$ cat config.mk
export PLATFORM = asap7
export DESIGN_NAME = instr_mem_loader_flat
export DESIGN_NICKNAME = d
export VERILOG_FILES = /design/src/rtl/instr_mem_loader_pkg.sv /design/src/rtl/instr_mem_loader_if.sv /design/src/rtl/instr_mem_loader_packer.sv /design/src/rtl/instr_mem_loader.sv /design/src/flat_wrapper.sv
export SDC_FILE = /design/constraint.sdc
export NUM_CORES = 1
export LEC_CHECK = 0
export BUFFER_PORTS_ARGS = -buffer_cell BUFx2_ASAP7_75t_R
export CAP_MARGIN = 20
export CORE_MARGIN = 1.5
export CORE_UTILIZATION = 55
export CORNER = TC
export CTS_BUF_LIST = BUFx16f_ASAP7_75t_R
export DETAILED_ROUTE_END_ITERATION = 12
export HOLD_SLACK_MARGIN = 5.0
export PLACE_DENSITY = 0.83
export SYNTH_ARGS = -nofsm -noshare
export SYNTH_HDL_FRONTEND = slang
export SYNTH_HIERARCHICAL = 1
export SYNTH_MINIMUM_KEEP_SIZE = 0
export SYNTH_SLANG_ARGS = --single-unit
$ cat constraint.sdc
# times in ps, capacitances in fF
create_clock -name clk -period 996 [get_ports clk]
set_input_delay 99.6 -clock clk [delete_from_list [all_inputs] [get_ports clk]]
set_output_delay 99.6 -clock clk [all_outputs]
set_load 2 [all_outputs]
$ cat src/rtl/instr_mem_loader_pkg.sv
// ---------------------------------------------------------------------------
// kgp_loader_pkg : shared definitions for the instruction-memory loader.
//   BYTE_W / WORD_W : load-stream byte width and instruction word width.
//   loader_state_e  : loader FSM state encodings. ST_CHK exists only when
//                     LOADER_CHECKSUM_EN is defined.
// ---------------------------------------------------------------------------
package kgp_loader_pkg;

   localparam int BYTE_W = 8;
   localparam int WORD_W = 32;

   typedef enum logic [2:0] {
      ST_LEN   = 3'd0,
      ST_DATA  = 3'd1,
      ST_WRITE = 3'd2,
`ifdef LOADER_CHECKSUM_EN
      ST_CHK   = 3'd3,
`endif
      ST_DONE  = 3'd4,
      ST_ERR   = 3'd5
   } loader_state_e;

endpackage : kgp_loader_pkg

$ cat src/rtl/instr_mem_loader_if.sv
// ---------------------------------------------------------------------------
// instr_mem_loader_if : byte load-stream handshake.
//   in_data  : stream byte (master -> slave)
//   in_valid : in_data valid (master -> slave)
//   in_ready : slave can accept; a byte moves on a rising edge with
//              in_valid && in_ready
// Modports: master = stream source, slave = loader.
// ---------------------------------------------------------------------------
interface instr_mem_loader_if;
   import kgp_loader_pkg::*;

   logic [BYTE_W-1:0] in_data;
   logic              in_valid;
   logic              in_ready;

   modport master (output in_data, output in_valid, input  in_ready);
   modport slave  (input  in_data, input  in_valid, output in_ready);

endinterface : instr_mem_loader_if

$ cat src/rtl/instr_mem_loader_packer.sv
// ---------------------------------------------------------------------------
// byte_word_packer : assembles four stream bytes (MSB first) into a word.
//   clk, rst_n   : clock, asynchronous active-low reset
//   clr_i        : drop any partial word and restart at byte 0
//   byte_valid_i : byte_i is consumed this cycle
//   byte_i       : incoming byte
//   word_o       : earlier three bytes concatenated with byte_i
//   word_done_o  : byte_i is the 4th byte; word_o is the complete word
// ---------------------------------------------------------------------------
module byte_word_packer
   import kgp_loader_pkg::*;
(
   input  logic              clk,
   input  logic              rst_n,
   input  logic              clr_i,
   input  logic              byte_valid_i,
   input  logic [BYTE_W-1:0] byte_i,
   output logic [WORD_W-1:0] word_o,
   output logic              word_done_o
);

   // Only the first three bytes need storage; the 4th is forwarded
   // combinationally so the word is available on the edge it arrives.
   logic [WORD_W-BYTE_W-1:0] word_q;
   logic [1:0]               idx_q;

   assign word_o      = {word_q, byte_i};
   assign word_done_o = byte_valid_i && (idx_q == 2'd3);

   always_ff @(posedge clk or negedge rst_n) begin
      if (!rst_n) begin
         word_q <= '0;
         idx_q  <= '0;
      end else if (clr_i) begin
         word_q <= '0;
         idx_q  <= '0;
      end else if (byte_valid_i) begin
         word_q <= word_o[WORD_W-BYTE_W-1:0];
         idx_q  <= idx_q + 2'd1;
      end
   end

endmodule : byte_word_packer

$ cat src/rtl/instr_mem_loader.sv
// ---------------------------------------------------------------------------
// instr_mem_loader : loads N instruction words from a byte stream into
// instruction memory, holding the core in reset until the load completes.
// Stream: length byte N, then 4*N data bytes, MSB of each word first.
//   clk       : clock
//   rst       : asynchronous active-low reset
//   ld        : byte stream (instr_mem_loader_if.slave)
//   mem_we    : one-cycle memory write strobe
//   mem_addr  : memory word address
//   mem_wdata : instruction word
//   cpu_rst   : core reset, high until a successful load
//   done      : load completed (held until reset)
//   error     : load aborted (held until reset)
// Optional macro LOADER_CHECKSUM_EN: after the last word one more byte is
// accepted and compared with the XOR of all data bytes.
// ---------------------------------------------------------------------------
module instr_mem_loader
   import kgp_loader_pkg::*;
#(
   parameter int ADDR_W    = 8,
   parameter int MEM_DEPTH = 256
) (
   input  logic                clk,
   input  logic                rst,
   instr_mem_loader_if.slave   ld,
   output logic                mem_we,
   output logic [ADDR_W-1:0]   mem_addr,
   output logic [WORD_W-1:0]   mem_wdata,
   output logic                cpu_rst,
   output logic                done,
   output logic                error
);

   loader_state_e     state_q, state_d;
   logic [BYTE_W-1:0] n_q,     n_d;
   logic [BYTE_W-1:0] cnt_q,   cnt_d;
   logic [ADDR_W-1:0] addr_q,  addr_d;
   logic [WORD_W-1:0] wdata_q, wdata_d;
`ifdef LOADER_CHECKSUM_EN
   logic [BYTE_W-1:0] csum_q,  csum_d;
`endif

   logic              ready;
   logic              accept;
   logic              pk_clr;
   logic              pk_valid;
   logic [WORD_W-1:0] pk_word;
   logic              pk_word_done;

   byte_word_packer u_packer (
      .clk          (clk),
      .rst_n        (rst),
      .clr_i        (pk_clr),
      .byte_valid_i (pk_valid),
      .byte_i       (ld.in_data),
      .word_o       (pk_word),
      .word_done_o  (pk_word_done)
   );

   always_comb begin
      ready = 1'b0;
      case (state_q)
         ST_LEN, ST_DATA: ready = 1'b1;
`ifdef LOADER_CHECKSUM_EN
         ST_CHK:          ready = 1'b1;
`endif
         default:         ready = 1'b0;
      endcase
   end

   assign accept      = ld.in_valid && ready;
   assign ld.in_ready = ready;

   always_ff @(posedge clk or negedge rst) begin
      if (!rst) begin
         state_q <= ST_LEN;
         n_q     <= '0;
         cnt_q   <= '0;
         addr_q  <= '0;
         wdata_q <= '0;
`ifdef LOADER_CHECKSUM_EN
         csum_q  <= '0;
`endif
      end else begin
         state_q <= state_d;
         n_q     <= n_d;
         cnt_q   <= cnt_d;
         addr_q  <= addr_d;
         wdata_q <= wdata_d;
`ifdef LOADER_CHECKSUM_EN
         csum_q  <= csum_d;
`endif
      end
   end

   always_comb begin
      state_d  = state_q;
      n_d      = n_q;
      cnt_d    = cnt_q;
      addr_d   = addr_q;
      wdata_d  = wdata_q;
`ifdef LOADER_CHECKSUM_EN
      csum_d   = csum_q;
`endif
      pk_clr   = 1'b0;
      pk_valid = 1'b0;

      case (state_q)
         ST_LEN: begin
            // Packer is held clear while waiting for a length byte.
            pk_clr = 1'b1;
            if (accept) begin
               if ((ld.in_data == '0) || (int'(ld.in_data) > MEM_DEPTH)) begin
                  state_d = ST_ERR;
               end else begin
                  state_d = ST_DATA;
                  n_d     = ld.in_data;
                  cnt_d   = '0;
                  addr_d  = '0;
`ifdef LOADER_CHECKSUM_EN
                  csum_d  = '0;
`endif
               end
            end
         end

         ST_DATA: begin
            if (accept) begin
               pk_valid = 1'b1;
`ifdef LOADER_CHECKSUM_EN
               csum_d   = csum_q ^ ld.in_data;
`endif
               if (pk_word_done) begin
                  wdata_d = pk_word;
                  cnt_d   = cnt_q + 1'b1;
                  state_d = ST_WRITE;
               end
            end
         end

         ST_WRITE: begin
            addr_d = addr_q + 1'b1;
            if (cnt_q == n_q) begin
`ifdef LOADER_CHECKSUM_EN
               state_d = ST_CHK;
`else
               state_d = ST_DONE;
`endif
            end else begin
               state_d = ST_DATA;
            end
         end

`ifdef LOADER_CHECKSUM_EN
         ST_CHK: begin
            if (accept) begin
               state_d = (ld.in_data == csum_q) ? ST_DONE : ST_ERR;
            end
         end
`endif

         ST_DONE: state_d = ST_DONE;
         ST_ERR:  state_d = ST_ERR;
         default: state_d = ST_ERR;
      endcase
   end

   assign mem_we    = (state_q == ST_WRITE);
   assign mem_addr  = addr_q;
   assign mem_wdata = wdata_q;
   assign done      = (state_q == ST_DONE);
   assign error     = (state_q == ST_ERR);
   assign cpu_rst   = (state_q != ST_DONE);

endmodule : instr_mem_loader

$ cat src/flat_wrapper.sv
// flat-port wrapper written by rule: the top's interface ports become plain ports
module instr_mem_loader_flat import kgp_loader_pkg::*;
#(
   parameter int ADDR_W    = 8,
   parameter int MEM_DEPTH = 256
)
  (clk, rst, mem_we, mem_addr, mem_wdata, cpu_rst, done, error, ld_in_data, ld_in_valid, ld_in_ready);
  instr_mem_loader_if ld_i ();
  input  logic clk;
  input  logic rst;
  output logic mem_we;
  output logic [ADDR_W-1:0] mem_addr;
  output logic [WORD_W-1:0] mem_wdata;
  output logic cpu_rst;
  output logic done;
  output logic error;
  input wire logic [$bits(ld_i.in_data)-1:0] ld_in_data;
  input wire logic [$bits(ld_i.in_valid)-1:0] ld_in_valid;
  output wire logic [$bits(ld_i.in_ready)-1:0] ld_in_ready;
  assign ld_i.in_data = ld_in_data;
  assign ld_i.in_valid = ld_in_valid;
  assign ld_in_ready = ld_i.in_ready;
  instr_mem_loader #(.ADDR_W(ADDR_W), .MEM_DEPTH(MEM_DEPTH)) u_core (.clk(clk), .rst(rst), .ld(ld_i), .mem_we(mem_we), .mem_addr(mem_addr), .mem_wdata(mem_wdata), .cpu_rst(cpu_rst), .done(done), .error(error));
endmodule
==> results.yml, run 1 <==
outcome:
  status: "finished clean"
drt:
  wl_m4_um: 86
  vias_per_cell: 6.35
  wl_per_cell_um: 1.74
  wl_m3_um: 579
  drt-m2-wl_um: 392
  first_pass_iters: 4
  drt_iter0_markers: 135
  ant_nets: 0
  num_vias: 3998
  drc: 0
  routed_wirelength_um: 1100
yosys:
  synthXorXnorAreaFrac: 0.0233
  synth_fa_ha_area_frac: 0
  synthSimpleGateAreaFrac: 0.175
  synth.distinct_cells: 35
  syn_area_per_cell_um2: 0.145
  synth_compound_area_frac: 0.169
  synth_sequential_area_ratio: 0.520
  synth.top_cell.area_share: 0.520
  yosys_warnings: 34
  ys.flop_type: "DFFASRHQNx1"
  netlist_instances: 427
  synthArstFlopShare: 1.00
  synth_seq_cells: 85
  synth.area.top_cells: "DFFASRHQNx1, INVx1, AO21x1, NAND2x1, AND2x2"
  netlist_area_um2: 61.9
  post-synth-top-area-cell: "DFFASRHQNx1"
  synth_comb_area_leader: "simple AND/OR/NAND/NOR gates"
clock_network:
  clockRootBuffer: "BUFx16f"
  numCtsBuffers: 9
  holdBufCountCts: 0
  clkTransAtPathRegs_ps: 11
  cts_tree: "done"
  cts_buffer_depth: 2
  htreeDepth: 3
  cts.sinks: 85
  clk_latency_ps: 47
  post_cts_resized: 0
  cts_setup_buffers: 0
timing:
  hold_viol_final: 0
  setup-tns-final_ps: 0
  rsz0062_at_grt: "no"
  slew-limit-headroom: 0.294
  finalHoldWorstSlack_ps: 60.0
  worst_slack_ps: 460
  fin_crit_ps: 536
  tightest_slew_ps: 226
  finClkSkew_ps: 3.83
  maxSlewViolCount: 0
  fin_crit_sh: 0.538
  setup_viol: 0
  max_freq_mhz: 1860
worst_setup_path:
  start_kind: "register"
  worstPathRequired_ps: 1020
  r2r_start: "u_core/state_q[0]"
  critPathTopFamily: "buffers and inverters"
  endpoint_kind: "register"
  cp.arrival_ps: 561
  critical_path_class: "reg2reg"
  crit_path_frequent_cell: "INVx1"
  critPathMaxFanout: 40
  crit_slowest_cell: "DFFASRHQNx1"
  crit_chain: "INVx1 -> AND3x1 -> BUFx3 -> INVx11 -> OR3x1 -> INVx1 -> INVx1 -> OR4x1 -> INVx2 -> AOI211x1 -> OAI22x1"
  path_buf_inv: 6
  critPathLaunch: "u_core/state_q[0]"
  slowest_delay_ps: 93
pwr:
  p_leak_nw: 61.3
  vdd_drop_max_mv: 1.41
  powerDensity_mw_per_mm2: 2380
global_routing:
  grt_pass1_vias: 3787
  grt_overflow: 0
  grt_pass1_wl_um: 1790
  grt_usage: 0.0746
  grt_max_degree: 71
place:
  dp_slack_ps: 477
  io_buffers: 55
  place.gp.congestion: 0.507
  place.detailed.hpwl_um: 791
floorplan:
  die-area_um2: 185
  rows: 38
  core_area_um2: 109
  die_w_um: 13.6
  io_pins: 56
  initial_utilization: 0.570
  die_y_um: 13.6
finish:
  post-route-util: 0.665
  syn_to_final_growth_pct: 16.7
  n_antenna_cell: 0
  drive_above_1_share: 0.301
  nets: 560
hold_path:
  holdCritPathClass: "in2async"
flow_run:
  cap_viol_max_count: 0
==> routing by layer <==
layer | vias up | GRT usage | share of wire
M6 | 0 | 0 | 0
M5 | 0 | 0.0234 | 0.033
M4 | 44 | 0.0188 | 0.079
M7 | - | 0 | 0
M1 | 1517 | - | -
M2 | 2206 | 0.160 | 0.36
M3 | 231 | 0.161 | 0.53
==> synth_stat cells (8+ instances only) <==
cell          n
OR3x1        11
AND3x1       10
BUFx2        14
OA21x2       14
AND2x2       36
OR4x1         8
NAND2x1      38
DFFASRHQNx1  85
INVx1        80
OAI21x1       9
XOR2x2        8
AO21x1       39
BUFx3        10
OA211x2      27
==> placed cells by master (no fill, tap or decap), drive strengths merged, types with 11 or more instances in the layout <==
cell,n
AO21,40
BUF,67
OA211,27
AND2,36
NAND2,39
OA21,14
TIEHI,85
DFFASRHQN,85
INV,90
OR3,11
==> registers in the layout, summed over array words and instances, names as in the netlist <==
signal and cells:
u_core/cnt_q 8, u_core/n_q 8, u_core/u_packer/word_q 24, u_core/mem_wdata 32
u_core/state_q 3, u_core/mem_addr 8, u_core/u_packer/idx_q 2
==> logic make-up after synthesis <==
logic type                Yosys count
and+or+nand+nor                   119
buffers and inverters             113
AOI/OAI and AO/OA                  99
DFF                                85
xor gates and xnor gates            9
other                               2
==> final cells by class <==
cell class	instances	area (um^2)
clock buffer	9	2.89
sequential	85	32.2
multi-input combinational	227	22.7
clock inverter	7	0.437
tie	85	3.72
timing repair buffer	58	4.27
inverter	83	3.81
fill	565	36.3
tap	76	2.22
==> path summary, 6_finish.rpt <==
kind	to	cells after the start	slack (ps)
max	u_core/cnt_q[5]	11	460
min	u_core/mem_wdata[21]	1	60
max reg2reg	u_core/cnt_q[5]	11	460
min reg2reg	u_core/cnt_q[7]	1	64
max in group asynchronous	u_core/mem_wdata[26]	2	800
min in group clk	u_core/cnt_q[7]	1	64
==> per-stage QoR <==
| stage | cells | power [mW] | instance area, um^2 |
|---|---|---|---|
| after global placement | 614 | 0.0676 | 68.9 |
| after floorplan | 510 | 0.0648 | 65.5 |
| final | 630 | 0.172 | 72.3 |
| after global routing | 630 | 0.176 | 72.3 |
| after detailed placement | 614 | 0.0676 | 68.9 |
| after CTS | 630 | 0.172 | 72.3 |
==> worst reg2reg max path: stages (launching register included) <==
cell and delay (ps):
DFFASRHQNx1 93, INVx1 52, AND3x1 36, BUFx3 58, INVx11 36, OR3x1 38, INVx1 14, INVx1 10
OR4x1 42, INVx2 58, AOI211x1 57, OAI22x1 19
==> where the power goes <==
part           total [mW]  switching [mW]  internal [mW]
sequential         0.0606               0         0.0606
clock               0.105          0.0413         0.0641
combinational     0.00588         0.00516       0.000681
total               0.172          0.0464          0.125
Power figures use the tool's default switching activity.
==> inputs of run 2 (changes only) <==
==> constraint.sdc (replaced) <==
# times in ps, capacitances in fF
create_clock -name clk -period 495 [get_ports clk]
set_input_delay 49.5 -clock clk [delete_from_list [all_inputs] [get_ports clk]]
set_output_delay 49.5 -clock clk [all_outputs]
set_load 2 [all_outputs]
==> run 2 against run 1 <==
Largest cell class unchanged. Worst hold slack got worse by 33 ps. Utilization rose by 0.46 points. Die area did not move. Largest power group unchanged. Clock skew rose by 0.21 ps. Sequential power rose by 100%. Critical path type unchanged.
==> results.yml, run 2 (synthesis gave the netlist of run 1 again) <==
drt:
  wl_per_cell_um: 1.77
  routed_wirelength_um: 1120
  drc: 0
  num_vias: 4044
  vias_per_cell: 6.39
  drt_iter0_markers: 123
  ant_nets: 0
  first_pass_iters: 4
timing:
  setup-tns-final_ps: 0
  maxSlewViolCount: 0
  finalHoldWorstSlack_ps: 27.1
  worst_slack_ps: 70.9
  setup_viol: 0
  tightest_slew_ps: 194
  slew-limit-headroom: 0.393
  max_freq_mhz: 2360
  hold_viol_final: 0
  fin_crit_sh: 0.857
  finClkSkew_ps: 4.04
  rsz0062_at_grt: "no"
  fin_crit_ps: 424
worst_setup_path:
  endpoint_kind: "register"
  cp.arrival_ps: 451
  critical_path_class: "reg2reg"
  crit_slowest_cell: "INVx2"
  crit_path_frequent_cell: "INVx1"
  critPathMaxFanout: 40
  slowest_delay_ps: 64
  crit_chain: "INVx1 -> AND3x1 -> INVx11 -> OR3x1 -> INVx1 -> INVx1 -> OR4x1 -> INVx2 -> AOI211x1 -> OAI22x1"
  worstPathRequired_ps: 522
  start_kind: "register"
global_routing:
  grt_overflow: 0
  grt_pass1_vias: 3747
  grt_max_degree: 86
  grt_usage: 0.0757
  grt_pass1_wl_um: 1800
floorplan:
  die_w_um: 13.6
  die_y_um: 13.6
  core_area_um2: 109
  die-area_um2: 185
  initial_utilization: 0.570
  rows: 38
  io_pins: 56
finish:
  nets: 563
  n_antenna_cell: 0
  drive_above_1_share: 0.312
  layout_common_cells: "DFFASRHQNx1, TIEHIx1, INVx1"
  largest_reg_flops: 32
  syn_to_final_growth_pct: 17.5
hold_path:
  holdCritPathClass: "in2async"
place:
  dp_slack_ps: 71.7
  place.gp.congestion: 0.496
  place.detailed.hpwl_um: 794
  io_buffers: 55
clock_network:
  numCtsBuffers: 9
  htreeDepth: 3
  clk_latency_ps: 49
  clkTransAtPathRegs_ps: 12
  cts_buffer_depth: 2
  post_cts_resized: 0
  holdBufCountCts: 0
  cts_setup_buffers: 0
  clockRootBuffer: "BUFx16f"
  cts_tree: "done"
  cts.sinks: 85
pwr:
  powerDensity_mw_per_mm2: 4880
  seqPwrFrac: 0.343
  power_frac_comb: 0.034
  switching_power_mw: 0.100
  p_leak_nw: 62.4
  vdd_drop_max_mv: 2.85
  pwr-share-clk: 0.623
  p_int_mw: 0.255
  switching_share: 0.283
outcome:
  status: "finished clean"
flow_run:
  cap_viol_max_count: 0
[run 2: stage by stage]
stage                      util  cell area, um^2  std cells  power (mW)
after global placement    0.638             69.3        617       0.136
after CTS                 0.670             72.8        633       0.356
final                     0.670             72.8        633       0.355
after floorplan               -             65.5        510       0.130
after detailed placement  0.638             69.3        617       0.136
after global routing      0.670             72.8        633       0.364
[run 2: final cells by class]
cell class	instances	area [um^2]
tie cells	85	3.72
clock inverters	7	0.612
multi-input cells	227	22.7
repair buffers	61	4.59
inverters	83	3.81
fillers	525	35.8
clock buffers	9	2.89
well taps	76	2.22
flip-flops and latches	85	32.2
[run 2: final timing paths]
path / from / slack, ps / end / depth (start not counted)
worst max register to register: u_core/state_q[0] / 71 / u_core/cnt_q[5] / 10
worst max-delay path: u_core/state_q[0] / 71 / u_core/cnt_q[5] / 10
worst min register to register: u_core/cnt_q[7] / 66 / u_core/cnt_q[7] / 1
min in group clk: ld_in_data[3] / 31 / u_core/n_q[3] / 2
max in group asynchronous: rst / 419 / u_core/state_q[1] / 2
worst min-delay path: rst / 27 / u_core/mem_wdata[16] / 2
[run 2: routing by layer]
| metal | vias up | wire, um | track usage |
|---|---|---|---|
| M1 | 1523 | - | - |
| M2 | 2228 | 378 | 0.159 |
| M3 | 244 | 594 | 0.162 |
| M4 | 49 | 98 | 0.0210 |
| M5 | 0 | 49 | 0.0285 |
| M6 | 0 | 0 | 0 |
| M7 | - | 0 | 0 |
[run 2: power groups by stage]
stage	registers [mW]	logic [mW]	clock network [mW]
floorplan	0.124	0.00597	0
CTS	0.122	0.0119	0.223
global placement	0.124	0.0118	0
finish	0.122	0.0122	0.221
detailed placement	0.124	0.0118	0
global route	0.122	0.0131	0.230
[run 2: worst max-delay path: cells and delay by family (launching register included)]
| family | cells | cell delay, ps |
|---|---|---|
| and+or+nand+nor | 3 | 137 |
| AOI/OAI and AO/OA | 2 | 59 |
| buffers and inverters | 5 | 140 |
| DFF | 1 | 60 |
==> inputs of run 3 (changes only) <==
--- a/config.mk
+++ b/config.mk
@@ -5,7 +5,7 @@
 export SDC_FILE = /design/constraint.sdc
 export NUM_CORES = 1
 export LEC_CHECK = 0
-export BUFFER_PORTS_ARGS = -buffer_cell BUFx2_ASAP7_75t_R
+export BUFFER_PORTS_ARGS = -buffer_cell BUFx3_ASAP7_75t_R
 export CAP_MARGIN = 20
 export CORE_MARGIN = 1.5
 export CORE_UTILIZATION = 55
==> run 3 against run 2 <==
Total power down 2.3%. First-iteration DRC count decreased by 32%. Non-clock buffer count unchanged. Worst hold slack got worse by 6.0 ps. Sequential share of layout area down 0.54 points. Die area did not move. Sequential cell count did not move. Critical path depth did not move. Via count up 1.5%. Global-route usage about the same. Utilization grew 0.83 points. Register-to-register slack worse by 3 ps.
==> results.yml, run 3 (synthesis gave the netlist of run 1 again) <==
floorplan:
  io_pins: 56
  die_w_um: 13.6
  die-area_um2: 185
  core_area_um2: 109
  die_y_um: 13.6
  initial_utilization: 0.570
  rows: 38
finish:
  syn_to_final_growth_pct: 19.0
  largest_reg_flops: 32
  fill_cells: 535
  layout_common_cells: "DFFASRHQNx1, TIEHIx1, INVx1"
  n_antenna_cell: 0
  drive_above_1_share: 0.309
  nets: 563
timing:
  maxSlewViolCount: 0
  finClkSkew_ps: 3.56
  tightest_slew_ps: 191
  worst_slack_ps: 67.7
  setup-tns-final_ps: 0
  max_freq_mhz: 2340
  rsz0062_at_grt: "no"
  fin_crit_sh: 0.863
  fin_crit_ps: 427
  slew-limit-headroom: 0.402
  setup_viol: 0
  hold_viol_final: 0
worst_setup_path:
  cp.arrival_ps: 451
  worstPathRequired_ps: 519
  crit_chain: "INVx1 -> AND3x1 -> INVx11 -> OR3x1 -> INVx1 -> INVx1 -> OR4x1 -> INVx2 -> AOI211x1 -> OAI22x1"
  crit_path_frequent_cell: "INVx1"
  start_kind: "register"
  path_buf_inv: 5
  endpoint_kind: "register"
  crit_slowest_cell: "INVx2"
  slowest_delay_ps: 63
  critPathTopFamily: "buffers and inverters"
  critical_path_class: "reg2reg"
  critPathMaxFanout: 40
global_routing:
  grt_pass1_wl_um: 1800
  grt_max_degree: 48
  grt_overflow: 0
  grt_usage: 0.0758
  grt_pass1_vias: 3869
outcome:
  status: "finished clean"
drt:
  num_vias: 4105
  routed_wirelength_um: 1120
  ant_nets: 0
  first_pass_iters: 3
  drc: 0
  wl_per_cell_um: 1.77
  wl_m4_um: 87
  wl_m3_um: 597
  drt_iter0_markers: 84
  vias_per_cell: 6.48
  drt-m2-wl_um: 391
pwr:
  vdd_drop_max_mv: 3.35
  p_leak_nw: 65.9
  powerDensity_mw_per_mm2: 4710
clock_network:
  numCtsBuffers: 9
  htreeDepth: 3
  post_cts_resized: 0
  cts.sinks: 85
  holdBufCountCts: 0
  cts_buffer_depth: 2
  clk_latency_ps: 47
  clkTransAtPathRegs_ps: 11
  clockRootBuffer: "BUFx16f"
  cts_setup_buffers: 0
  cts_tree: "done"
place:
  io_buffers: 55
  place.gp.congestion: 0.506
  dp_slack_ps: 73.3
  place.detailed.hpwl_um: 801
flow_run:
  cap_viol_max_count: 0
hold_path:
  holdCritPathClass: "in2async"
==> run 3: cell types whose count changed in the layout (fill, tap and decap cells not counted) <==
| cell | previous run | this run |
|---|---|---|
| INVx1 | 80 | 82 |
| INVx4 | 3 | 1 |
| INVx6 | 1 | 0 |
| BUFx3 | 5 | 60 |
| BUFx24 | 0 | 1 |
| BUFx2 | 55 | 0 |
| BUFx6f | 1 | 0 |
| INVx2 | 3 | 5 |
| INVx5 | 1 | 0 |
==> run 3: final cells by class <==
cell class,instances,area [um^2],share of cell area
Clock buffer,9,2.89,0.0392
Clock inverter,7,0.423,0.00574
Inverter,83,3.81,0.0517
Multi-Input combinational cell,227,22.7,0.308
Sequential cell,85,32.2,0.437
Tap cell,76,2.22,0.0301
Tie cell,85,3.72,0.0505
Timing Repair Buffer,61,5.69,0.0772
==> run 3: worst paths after layout <==
| path | from | end | slack, ps | cells past startpoint |
|---|---|---|---|---|
| max | u_core/state_q[0] | u_core/cnt_q[5] | 68 | 10 |
| min in group clk | ld_in_data[1] | u_core/n_q[1] | 30 | 2 |
| min | rst | u_core/mem_wdata[16] | 21 | 1 |
| max in group asynchronous | rst | u_core/n_q[0] | 377 | 2 |
| min reg2reg | u_core/cnt_q[7] | u_core/cnt_q[7] | 65 | 1 |
| max reg2reg | u_core/state_q[0] | u_core/cnt_q[5] | 68 | 10 |
==> run 3: where the power goes <==
group	switching (mW)	internal, mW
registers	0	0.122
clock network	0.0835	0.128
logic	0.0106	0.00276
==> run 3: routing by layer <==
layer,vias to the layer above,part of all wire,global-route usage
M1,1523,-,-
M2,2311,0.35,0.155
M3,223,0.53,0.165
M4,48,0.078,0.0193
M5,0,0.040,0.0302
M6,0,0,0
M7,-,0,0
==> run 3: metrics by stage <==
stage          hold WS, ps   util  cell area (um^2)  instances  total power [mW]
6_report              21.2  0.678              73.7        633             0.347
5_1_grt               21.5  0.678              73.7        633             0.356
4_1_cts               21.2  0.678              73.7        633             0.347
3_5_place_dp          64.0  0.648              70.3        617             0.137
3_3_place_gp          62.8  0.644              69.9        616             0.136
2_1_floorplan         28.3      -              65.5        510             0.130
==> run 3: worst reg2reg max path, delay by kind of cell (launching register included) <==
family | cells | stage delay, ps
buf+inv | 5 | 141
simple gates | 3 | 140
compound gates | 2 | 65
flops | 1 | 59
